[config.mk]
export PLATFORM = ihp-sg13g2
export DESIGN_NAME = mc_controlunit
export DESIGN_NICKNAME = d
export VERILOG_FILES = /design/src/rtl/mc_controlunit.sv
export SDC_FILE = /design/constraint.sdc
export NUM_CORES = 1
export LEC_CHECK = 0
export ABC_CLOCK_PERIOD_IN_PS = 2130
export BUFFER_PORTS_ARGS = -buffer_cell sg13g2_buf_2
export CORE_AREA = 18 18 81 84
export DETAILED_ROUTE_END_ITERATION = 8
export DIE_AREA = 0 0 99 102
export PLACE_DENSITY_LB_ADDON = 0.05
export SYNTH_ARGS = -nofsm -noshare
export SYNTH_HDL_FRONTEND = slang
export SYNTH_SLANG_ARGS = --single-unit
[constraint.sdc]
create_clock -name clk -period 2.13 [get_ports clk]
set_input_delay 0.213 -clock clk [delete_from_list [all_inputs] [get_ports clk]]
set_output_delay 0.213 -clock clk [all_outputs]
set_load 0.02 [all_outputs]
[src/rtl/mc_controlunit.sv]
// Multicycle ARM-subset control unit: FSM sequencing, DP decode, condition/flag tracking.
// Latency: one FSM state per clk; an instruction takes 3-5 states plus memory stalls.
// Backpressure: FETCH, MEMRD and MEMWR hold while mem_ready=0; strobes follow the state.
module mc_controlunit #(
  parameter int ALUCTL_W = 3,
  parameter bit EXT_OPS  = 1'b1
) (
  input  logic                clk,
  input  logic                reset,
  input  logic [31:0]         Instr,
  input  logic [3:0]          Flags,
  input  logic                mem_ready,
  output logic                PCWrite,
  output logic                IRWrite,
  output logic                MemWrite,
  output logic                RegWrite,
  output logic                AdrSrc,
  output logic                ALUSrcA,
  output logic [1:0]          ResultSrc,
  output logic [1:0]          ALUSrcB,
  output logic [1:0]          ImmSrc,
  output logic [1:0]          RegSrc,
  output logic [ALUCTL_W-1:0] ALUControl,
  output logic [3:0]          state
);

  typedef enum logic [3:0] {
    S_FETCH  = 4'd0, S_DECODE = 4'd1, S_MEMADR = 4'd2, S_MEMRD = 4'd3,
    S_MEMWB  = 4'd4, S_MEMWR  = 4'd5, S_EXECR  = 4'd6, S_EXECI = 4'd7,
    S_ALUWB  = 4'd8, S_BRANCH = 4'd9
  } state_t;

  state_t      cur, nxt;
  logic [3:0]  nzcv;
  logic        cond_q, cond_ex;
  logic [1:0]  op;
  logic        s_bit;
  logic [2:0]  dp_alu, alu_code;
  logic        dp_nowr, dp_fnz, dp_fcv;
  logic        regw, memw, branch, fetch_adv;
  logic        unused_bits;

  assign op          = Instr[27:26];
  assign s_bit       = Instr[20];
  assign state       = cur;
  assign unused_bits = ^{Instr[19:16], Instr[11:0]};

  // Data-processing decode: ALU op, compare-class (no register write), flag write enables.
  always_comb begin
    dp_alu  = 3'd0;
    dp_nowr = 1'b0;
    dp_fnz  = 1'b0;
    dp_fcv  = 1'b0;
    casez ({Instr[24:21], s_bit})
      5'b0100?: begin dp_alu = 3'd0; dp_fnz = s_bit; dp_fcv = s_bit; end
      5'b0010?: begin dp_alu = 3'd1; dp_fnz = s_bit; dp_fcv = s_bit; end
      5'b0000?: begin dp_alu = 3'd2; dp_fnz = s_bit; end
      5'b1100?: begin dp_alu = 3'd3; dp_fnz = s_bit; end
      5'b0001?: if (EXT_OPS) begin dp_alu = 3'd4; dp_fnz = s_bit; end
      5'b10101: begin dp_alu = 3'd1; dp_nowr = 1'b1; dp_fnz = 1'b1; dp_fcv = 1'b1; end
      5'b10001: if (EXT_OPS) begin dp_alu = 3'd2; dp_nowr = 1'b1; dp_fnz = 1'b1; end
      5'b10111: if (EXT_OPS) begin dp_alu = 3'd0; dp_nowr = 1'b1; dp_fnz = 1'b1; dp_fcv = 1'b1; end
      default: ;
    endcase
  end

  // ARM condition evaluation against the architectural NZCV register.
  always_comb begin
    cond_ex = 1'b1;
    case (Instr[31:28])
      4'h0: cond_ex = nzcv[2];
      4'h1: cond_ex = ~nzcv[2];
      4'h2: cond_ex = nzcv[1];
      4'h3: cond_ex = ~nzcv[1];
      4'h4: cond_ex = nzcv[3];
      4'h5: cond_ex = ~nzcv[3];
      4'h6: cond_ex = nzcv[0];
      4'h7: cond_ex = ~nzcv[0];
      4'h8: cond_ex = nzcv[1] & ~nzcv[2];
      4'h9: cond_ex = ~nzcv[1] | nzcv[2];
      4'hA: cond_ex = (nzcv[3] == nzcv[0]);
      4'hB: cond_ex = (nzcv[3] != nzcv[0]);
      4'hC: cond_ex = ~nzcv[2] & (nzcv[3] == nzcv[0]);
      4'hD: cond_ex = nzcv[2] | (nzcv[3] != nzcv[0]);
      default: cond_ex = 1'b1;
    endcase
  end

  // State register.
  always_ff @(posedge clk) begin
    if (reset) cur <= S_FETCH;
    else       cur <= nxt;
  end

  // Condition latch at DECODE exit and NZCV update at EXEC exit (only when the condition held).
  always_ff @(posedge clk) begin
    if (reset) begin
      nzcv   <= 4'b0000;
      cond_q <= 1'b1;
    end else begin
      if (cur == S_DECODE) cond_q <= cond_ex;
      if ((cur == S_EXECR || cur == S_EXECI) && cond_q) begin
        if (dp_fnz) nzcv[3:2] <= Flags[3:2];
        if (dp_fcv) nzcv[1:0] <= Flags[1:0];
      end
    end
  end

  // Next-state logic.
  always_comb begin
    nxt = S_FETCH;
    case (cur)
      S_FETCH:  nxt = mem_ready ? S_DECODE : S_FETCH;
      S_DECODE: case (op)
                  2'b01:   nxt = S_MEMADR;
                  2'b00:   nxt = Instr[25] ? S_EXECI : S_EXECR;
                  2'b10:   nxt = S_BRANCH;
                  default: nxt = S_FETCH;
                endcase
      S_MEMADR: nxt = Instr[20] ? S_MEMRD : S_MEMWR;
      S_MEMRD:  nxt = mem_ready ? S_MEMWB : S_MEMRD;
      S_MEMWR:  nxt = mem_ready ? S_FETCH : S_MEMWR;
      S_EXECR:  nxt = S_ALUWB;
      S_EXECI:  nxt = S_ALUWB;
      default:  nxt = S_FETCH;
    endcase
  end

  // Output decode from state and instruction; write strobes gated by cond_q and reset.
  always_comb begin
    regw      = 1'b0;
    memw      = 1'b0;
    branch    = 1'b0;
    fetch_adv = 1'b0;
    AdrSrc    = 1'b0;
    ALUSrcA   = 1'b0;
    ALUSrcB   = 2'b00;
    ResultSrc = 2'b00;
    alu_code  = 3'd0;
    case (cur)
      S_FETCH:  begin ALUSrcA = 1'b1; ALUSrcB = 2'b10; ResultSrc = 2'b10; fetch_adv = mem_ready; end
      S_DECODE: begin ALUSrcA = 1'b1; ALUSrcB = 2'b10; ResultSrc = 2'b10; end
      S_MEMADR: ALUSrcB = 2'b01;
      S_MEMRD:  AdrSrc = 1'b1;
      S_MEMWB:  begin ResultSrc = 2'b01; regw = 1'b1; end
      S_MEMWR:  begin AdrSrc = 1'b1; memw = 1'b1; end
      S_EXECR:  alu_code = dp_alu;
      S_EXECI:  begin ALUSrcB = 2'b01; alu_code = dp_alu; end
      S_ALUWB:  regw = ~dp_nowr;
      S_BRANCH: begin ALUSrcB = 2'b01; ResultSrc = 2'b10; branch = 1'b1; end
      default: ;
    endcase
    ALUControl = ALUCTL_W'(alu_code);
    ImmSrc     = op;
    RegSrc     = {(op == 2'b01) & ~Instr[20], (op == 2'b10)};
    IRWrite    = ~reset & fetch_adv;
    RegWrite   = ~reset & regw & cond_q;
    MemWrite   = ~reset & memw & cond_q;
    PCWrite    = ~reset & (fetch_adv | (cond_q & (branch | (regw & (Instr[15:12] == 4'hF)))));
  end

endmodule

==> flow_summary.yaml, run 1 <==
placed_design:
  placed_cells: 182
  gp_congestion: 0.5474
  postPlaceCellArea_um2: 2107
  portBuffers: 43
  dp.final_hpwl_um: 3358
worst_setup_path:
  critical_path_required_ns: 1.92
  critPathArrivalTime_ns: 1.08
  path_max_fanout: 8
  critPathKind: "flip-flop to output pin"
  end_kind: "output pin"
  start_kind: "flip-flop"
power:
  swShare_pct: 26.76
  ir_drop_mv: 1.229
  p_sw_uw: 117.5
  p_seq_share_pct: 55.0
  power_density_nw_per_um2: 205.3
  p_leak_uw: 0.1241
  pwr-share-comb_pct: 29.6
  power_frac_clock_pct: 15.4
  p_int_uw: 321.6
floorplan:
  coreArea_um2: 4010
  ioPinCount: 60
  die_y_um: 102
  die_area_um2: 10100
  row_count: 17
  start_util_pct: 41.99
  tap_cells: 0
  die-width_um: 99
drt:
  wl_um: 3985
  antenna_left: 0
  wire_per_inst_um: 21.42
  dr_total_vias: 1032
  metal4_length_um: 50
  detail_route.vias_per_cell: 5.548
  firstDrtPassIters: 4
  drc: 0
  first_iter_violations: 61
  routed-wl-metal3_um: 1603
  metal2_length_um: 2331
finish:
  area_growth_pct: 27.05
  layout_common_cells: "buf_2, a21oi_1, inv_1, nor3_1"
  fillCellCount: 255
  diodes: 0
  final_nets: 226
  utilization_pct: 53.35
  final_common_cell: "buf_2"
  fin_cells: 186
  drive_above_1_share_pct: 26.34
  final_cell_area_um2: 2139
timing:
  finalSetupViolCount: 0
  tightest_slew_ns: 0.2079
  slew_violations: 0
  hold_violations: 0
  post-route-period-util_pct: 60.74
  post-route-min-period_ns: 1.294
  finClkSkew_ns: 0.0007685
  relSlewSlack_pct: 91.71
  rsz0062_at_grt: "no"
  drv_fanout: 0
  fmax_mhz: 772.9
  fin_tns_setup_ns: 0
grt:
  grt_pass1_wl_um: 6192
  grt_usage_pct: 5.486
  antenna_found_initial: 0
  grt_pass1_vias: 1014
  grt_overflow: 0
  grt_max_degree: 9
clocking:
  clock_sinks: 9
  cts_buffers: 3
  cts_hold_buffers: 0
  cts-root-buf: "buf_2"
  clk_path_buf_depth: 2
  clk_pin_slew_ns: 0.06
  cts_tree: "built"
  cts_setup_buffers: 0
  htreeDepth: 1
  ctsResizeCount: 0
  insertion_delay_ns: 0.16
logic_synthesis:
  yosysUniqueCellTypes: 29
  syn_inst: 132
  ys_ff_latch: 9
  synth_area_per_cell_um2: 12.76
  ys_seq_area_share_pct: 26.19
  syn_area_um2: 1684
  yosysWarnings: 1
  ys.flop_type: "dfrbpq_1"
run_status:
  status: "finished, final reports clean"
min_path:
  hold_class: "input port to flip-flop"
job:
  max_cap_violations: 0
-- area by class of cell --
class	count	area, um2	area share (%)
tie	9	65.32	3.053
clock buffer	3	27.22	1.272
sequential	9	440.9	20.61
inverter	9	48.99	2.290
clock inverter	1	5.443	0.2545
timing repair buffer	50	440.9	20.61
multi-input combinational	105	1110	51.91
-- flip-flops by register name (all words and copies together), names as in the netlist --
signal and flops:
nzcv 4, state 4, cond_q 1
-- stage by stage --
step,total power [uW],hold slack (ns),worst slack (ns)
2_1_floorplan,327.5,0.3197,0.9720
3_3_place_gp,373.6,0.3639,1.004
3_5_place_dp,375.8,0.3670,0.9923
4_1_cts,441.2,0.2562,0.8222
5_1_grt,462.2,0.2661,0.7526
6_report,439.2,0.2631,0.8362
-- power groups by stage --
stage	Clock, uW	Sequential [uW]	Combinational (uW)
floorplan	0	246	81.5
global placement	0	245	129
detailed placement	0	245	130
CTS	68.5	242	131
global route	77.2	242	143
finish	67.6	241	130
-- cell usage after synthesis (all sizes together), types with 2 or more instances --
cell | count | share of area, %
xor2 | 2 | 1.7
mux2 | 8 | 8.6
nor2b | 11 | 6.4
xnor2 | 4 | 3.4
a22oi | 2 | 1.3
a21o | 6 | 4.5
inv | 9 | 2.9
a21oi | 14 | 7.5
nand2b | 6 | 3.2
nand2 | 10 | 4.5
nand3 | 4 | 2.2
and4 | 2 | 1.7
nor2 | 5 | 2.2
or2 | 3 | 1.6
nand3b | 3 | 2.3
buf | 8 | 4.5
o21ai | 6 | 3.2
and3 | 2 | 1.5
dfrbpq | 9 | 26
nor4 | 4 | 2.6
nor3 | 10 | 5.4
-- worst paths after layout --
| kind | startpoint | to | cells after the start | slack, ns |
|---|---|---|---|---|
| setup reg to reg | state[2]$_SDFF_PP0_ | nzcv[1]$_SDFFE_PP0P_ | 5 | 1.06 |
| setup / recovery | state[3]$_SDFF_PP0_ | PCWrite | 5 | 0.84 |
| hold / removal | Instr[27] | state[3]$_SDFF_PP0_ | 3 | 0.26 |
| hold reg to reg | cond_q$_SDFFE_PP1P_ | cond_q$_SDFFE_PP1P_ | 2 | 0.39 |
-- worst max-delay path, stage by stage, from the launching register on --
cell      delay [ns]
dfrbpq_1        0.24
buf_1           0.18
mux2_1          0.19
nor3_1          0.11
a21o_1          0.10
buf_2           0.09
-- routing by layer --
| metal | global-route usage, % | part of all wire, % | vias up |
|---|---|---|---|
| Metal1 | - | - | 560 |
| Metal2 | 14.48 | 58 | 460 |
| Metal3 | 8.101 | 40 | 12 |
| Metal4 | 0 | 1.3 | 0 |
| Metal5 | 0 | 0 | - |
-- cells by family after synthesis --
| family | after synthesis | share of synthesized area, % |
|---|---|---|
| compound gates | 28 | 16.59 |
| xor+xnor | 6 | 5.173 |
| buf+inv | 17 | 7.436 |
| flops | 9 | 26.19 |
| mux | 8 | 8.621 |
| other cells | 1 | 0.4311 |
| simple gates | 63 | 35.56 |
No activity file was read; power rests on OpenSTA's default activity.
==> run 2, diff against run 1 <==
Settings changed: ABC_CLOCK_PERIOD_IN_PS 2130 to 1100, CORE_AREA 18 18 81 84 to default, CORE_UTILIZATION from default to 42, DIE_AREA 0 0 99 102 to default.
Clock period 2.13 ns to 1.1 ns, I/O delays scaled along.
==> run 2 against run 1 <==
Combinational power rose by 110%; sequential power up 94%; largest power group unchanged; clock power up 86%.
==> flow_summary.yaml, run 2 (synthesized netlist as in run 1, its figures left out) <==
clocking:
  cts_tree: "built"
  clock_sinks: 9
  clk_pin_slew_ns: 0.05
  cts-root-buf: "buf_2"
  cts_hold_buffers: 0
  clk_path_buf_depth: 2
  cts_buffers: 3
  insertion_delay_ns: 0.16
  htreeDepth: 1
floorplan:
  row_count: 16
  coreArea_um2: 3803
  die-width_um: 98.32
  die_area_um2: 9666
  die_y_um: 98.32
  start_util_pct: 44.27
  ioPinCount: 60
  tap_cells: 0
worst_setup_path:
  critPathTopFamily: "buffers and inverters"
  startpoint: "state[3]$_SDFF_PP0_"
  end_kind: "output pin"
  critical_path_required_ns: 0.99
  start_kind: "flip-flop"
  critPathBufInv: 2
  worstReg2RegStart: "state[1]$_SDFF_PP0_"
  cp_slowest_cell: "dfrbpq_2"
  reg2reg_setup_slack_ns: 0.10
  path_max_fanout: 7
  critPathArrivalTime_ns: 0.94
  max_stage_delay_ns: 0.23
  path_cells: "buf_1, nor3_1, a21oi_1, o21ai_1, buf_2"
  critPathKind: "flip-flop to output pin"
drt:
  metal2_length_um: 2318
  detail_route.vias_per_cell: 5.381
  dr_total_vias: 1044
  wire_per_inst_um: 20.90
  metal4_length_um: 30
  first_iter_violations: 41
  routed-wl-metal3_um: 1706
  firstDrtPassIters: 4
  antenna_left: 0
  wl_um: 4054
  drc: 0
finish:
  final_nets: 234
  utilization_pct: 59.35
  final_common_cell: "buf_2"
  area_growth_pct: 34.05
  drive_above_1_share_pct: 32.47
  diodes: 0
  layout_common_cells: "buf_2, a21oi_1, inv_1, buf_1"
timing:
  slew_violations: 0
  post-route-min-period_ns: 1.046
  drv_fanout: 0
  post-route-period-util_pct: 95.10
  hold_violations: 0
  finalSetupViolCount: 0
  fmax_mhz: 955.9
  tightest_slew_ns: 0.2142
  finClkSkew_ns: 0.002978
  relSlewSlack_pct: 91.46
  rsz0062_at_grt: "yes"
placed_design:
  portBuffers: 43
  gp_congestion: 0.5223
  dp.final_hpwl_um: 3361
min_path:
  hold_class: "input port to flip-flop"
  min_from: "Instr[27]"
grt:
  grt_max_degree: 9
  grt_overflow: 0
  grt_pass1_vias: 1069
  grt_pass1_wl_um: 6487
  antenna_found_initial: 0
  grt_usage_pct: 6.058
power:
  power_density_nw_per_um2: 387.1
  p_total_uw: 873.7
  p_leak_uw: 0.1054
  ir_drop_mv: 3.444
job:
  max_cap_violations: 0
run_status:
  status: "finished, final reports clean"
-- run 2: repair_timing --
action | CTS | global route
pin swaps | 0 | 1
endpoints found under the hold margin | 0 | 0
gates resized for setup | 7 | 9
endpoints found under the setup margin | 8 | 10
setup buffers | 0 | 6
-- run 2: power breakdown --
group / internal, uW / total [uW] / switching [uW]
sequential: 458 / 468 / 10.9
clock: 56.8 / 126 / 69.1
combinational: 125 / 279 / 154
total: 640 / 874 / 234
-- run 2: stage by stage --
stage | setup WS, ns | hold slack [ns] | instance area [um2] | instances | TNS [ns]
2_1_floorplan | 0.04498 | 0.2167 | 1742 | 140 | 0
3_3_place_gp | 0.07018 | 0.3251 | 2121 | 184 | 0
6_report | 0.05387 | 0.1714 | 2257 | 194 | 0
4_1_cts | 0.01040 | 0.1633 | 2174 | 188 | 0
5_1_grt | -0.02966 | 0.1899 | 2257 | 194 | -0.09905
3_5_place_dp | 0.07824 | 0.3299 | 2121 | 184 | 0
-- run 2: worst paths after layout --
kind,endpoint,depth (start not counted)
worst min register to register,cond_q$_SDFFE_PP1P_,2
worst min-delay path,state[3]$_SDFF_PP0_,3
worst max-delay path,ALUSrcB[0],5
worst max register to register,cond_q$_SDFFE_PP1P_,6
-- run 2: cell type report --
type | instances | area [um2]
fill | 227 | 1546
inverter | 9 | 48.99
sequential | 9 | 446.3
clock inverter | 1 | 5.443
tie | 9 | 65.32
timing repair buffer | 58 | 522.5
multi-input combinational | 105 | 1141
clock buffer | 3 | 27.22
-- run 2: metal layers --
metal   vias up  track usage, %  share of wire, %
Metal5        -               0                 0
Metal4        0               0              0.74
Metal3        7           9.246                42
Metal2      460           15.82                57
Metal1      577               -                 -
-- run 2: worst register-to-register path: stages (launching register included) --
cell      delay [ns]
dfrbpq_2        0.22
buf_1           0.09
nor2b_2         0.11
nand2_2         0.09
nor4_1          0.15
and3_1          0.15
a22oi_1         0.07
==> run 3, diff against run 2 <==
Settings changed: CELL_PAD_IN_SITES_DETAIL_PLACEMENT from default to 1, CELL_PAD_IN_SITES_GLOBAL_PLACEMENT from default to 2, CORE_UTILIZATION 42 to 23.
==> run 3 against run 2 <==
Largest power group unchanged; combinational power is 3% higher; hold slack worse by 0.012 ns; power is 8.7% higher; non-clock buffer count is 1 lower; cell area is 1.8% higher; critical path depth stayed put; clock skew is 0.0012 ns lower; maximum frequency is 0.39% higher; global-route usage is 1.4 points lower; critical path type unchanged; wire length is 19% higher; count of clock-buffer cells in the layout stayed put.
==> flow_summary.yaml, run 3 (synthesized netlist as in run 1, its figures left out) <==
run_status:
  status: "finished, final reports clean"
timing:
  tightest_slew_ns: 0.1648
  rsz0062_at_grt: "no"
  fmax_mhz: 959.7
  holdWs_ns: 0.1590
  drv_fanout: 0
  finClkSkew_ns: 0.001739
  slew_violations: 0
  hold_violations: 0
  post-route-min-period_ns: 1.042
  finalSetupViolCount: 0
  post-route-period-util_pct: 94.73
  fin_tns_setup_ns: 0
  relSlewSlack_pct: 93.43
finish:
  final_nets: 233
  utilization_pct: 32.54
  layout_common_cells: "buf_2, a21oi_1, inv_1, buf_1, tiehi"
  final_cell_area_um2: 2299
  fillCellCount: 555
  area_growth_pct: 36.53
  drive_above_1_share_pct: 33.16
  final_common_cell: "buf_2"
  diodes: 0
  fin_cells: 193
floorplan:
  die_area_um2: 14530
  row_count: 22
  ioPinCount: 60
  die-width_um: 120.6
  tap_cells: 0
  die_y_um: 120.6
  coreArea_um2: 7065
  start_util_pct: 23.83
worst_setup_path:
  critPathArrivalTime_ns: 0.93
  critPathKind: "flip-flop to output pin"
  critical_path_required_ns: 0.99
  end_kind: "output pin"
  reg2reg_setup_slack_ns: 0.08
  path_max_fanout: 5
  start_kind: "flip-flop"
clocking:
  insertion_delay_ns: 0.17
  cts_buffers: 3
  clk_path_buf_depth: 2
  cts_tree: "built"
  cts-root-buf: "buf_4"
  cts_hold_buffers: 0
  clock_sinks: 9
  clk_pin_slew_ns: 0.04
  htreeDepth: 1
drt:
  dr_total_vias: 1044
  detail_route.vias_per_cell: 5.409
  firstDrtPassIters: 4
  wire_per_inst_um: 25.00
  first_iter_violations: 47
  wl_um: 4825
  antenna_left: 0
  drc: 0
job:
  max_cap_violations: 0
power:
  ir_drop_mv: 2.431
  power_density_nw_per_um2: 412.9
  p_leak_uw: 0.2903
grt:
  grt_pass1_vias: 1186
  grt_overflow: 0
  grt_max_degree: 9
  antenna_found_initial: 0
  grt_usage_pct: 4.686
  grt_pass1_wl_um: 7524
placed_design:
  dp.final_hpwl_um: 4005
  portBuffers: 43
  placed_cells: 184
  gp_congestion: 0.5346
  postPlaceCellArea_um2: 2123
min_path:
  hold_class: "input port to flip-flop"
==> run 3: cell types whose count changed in the layout (fill, tap and decap cells not counted), sizes merged <==
cell and delta:
buf -1
==> run 3: where the power goes <==
| part | total, uW | switching (uW) | internal (uW) |
|---|---|---|---|
| clock | 188 | 85.1 | 103 |
| combinational | 288 | 156 | 132 |
| sequential | 473 | 12.3 | 461 |
==> run 3: worst max-delay path, cell delays in order, from the launching register on <==
cell      delay [ns]
dfrbpq_2        0.21
nor2b_2         0.13
buf_8           0.09
nand2_2         0.08
nor3_1          0.12
buf_2           0.13
==> run 3: metal layers <==
layer	track usage [%]	wire length, um	share of wire [%]	vias to the layer above
Metal3	8.147	2317	48	9
Metal5	0	0	0	-
Metal2	10.89	2490	52	460
Metal4	0	17	0.35	0
Metal1	-	-	-	575
==> run 3: per-stage QoR <==
stage / setup slack (ns) / total power [uW]
final: 0.05796 / 949.2
after global routing: 0.002160 / 1006
after CTS: 0.001637 / 938.9
after detailed placement: 0.03241 / 739.7
after global placement: 0.04084 / 736.6
after floorplan: 0.04498 / 634.1
==> run 3: worst paths after layout <==
check	startpoint	end	cells after the start
hold / removal	Instr[27]	state[3]$_SDFF_PP0_	3
hold reg to reg	cond_q$_SDFFE_PP1P_	cond_q$_SDFFE_PP1P_	2
setup reg to reg	state[2]$_SDFF_PP0_	nzcv[2]$_SDFFE_PP0P_	5
setup / recovery	state[2]$_SDFF_PP0_	ALUControl[1]	5
==> run 3: timing repair <==
action / CTS / global route
pin swaps: 0 / 2
hold endpoints to repair: 0 / 0
endpoints found under the setup margin: 6 / 6
setup buffers: 2 / 3
resized for setup: 6 / 12
==> run 3: area by class of cell <==
type | count | area (um2) | area share [%]
multi-input combinational | 105 | 1147 | 49.88
timing repair buffer | 57 | 538.9 | 23.44
sequential | 9 | 450.0 | 19.57
tie | 9 | 65.32 | 2.841
inverter | 9 | 48.99 | 2.131
clock buffer | 3 | 43.55 | 1.894
clock inverter | 1 | 5.443 | 0.2368
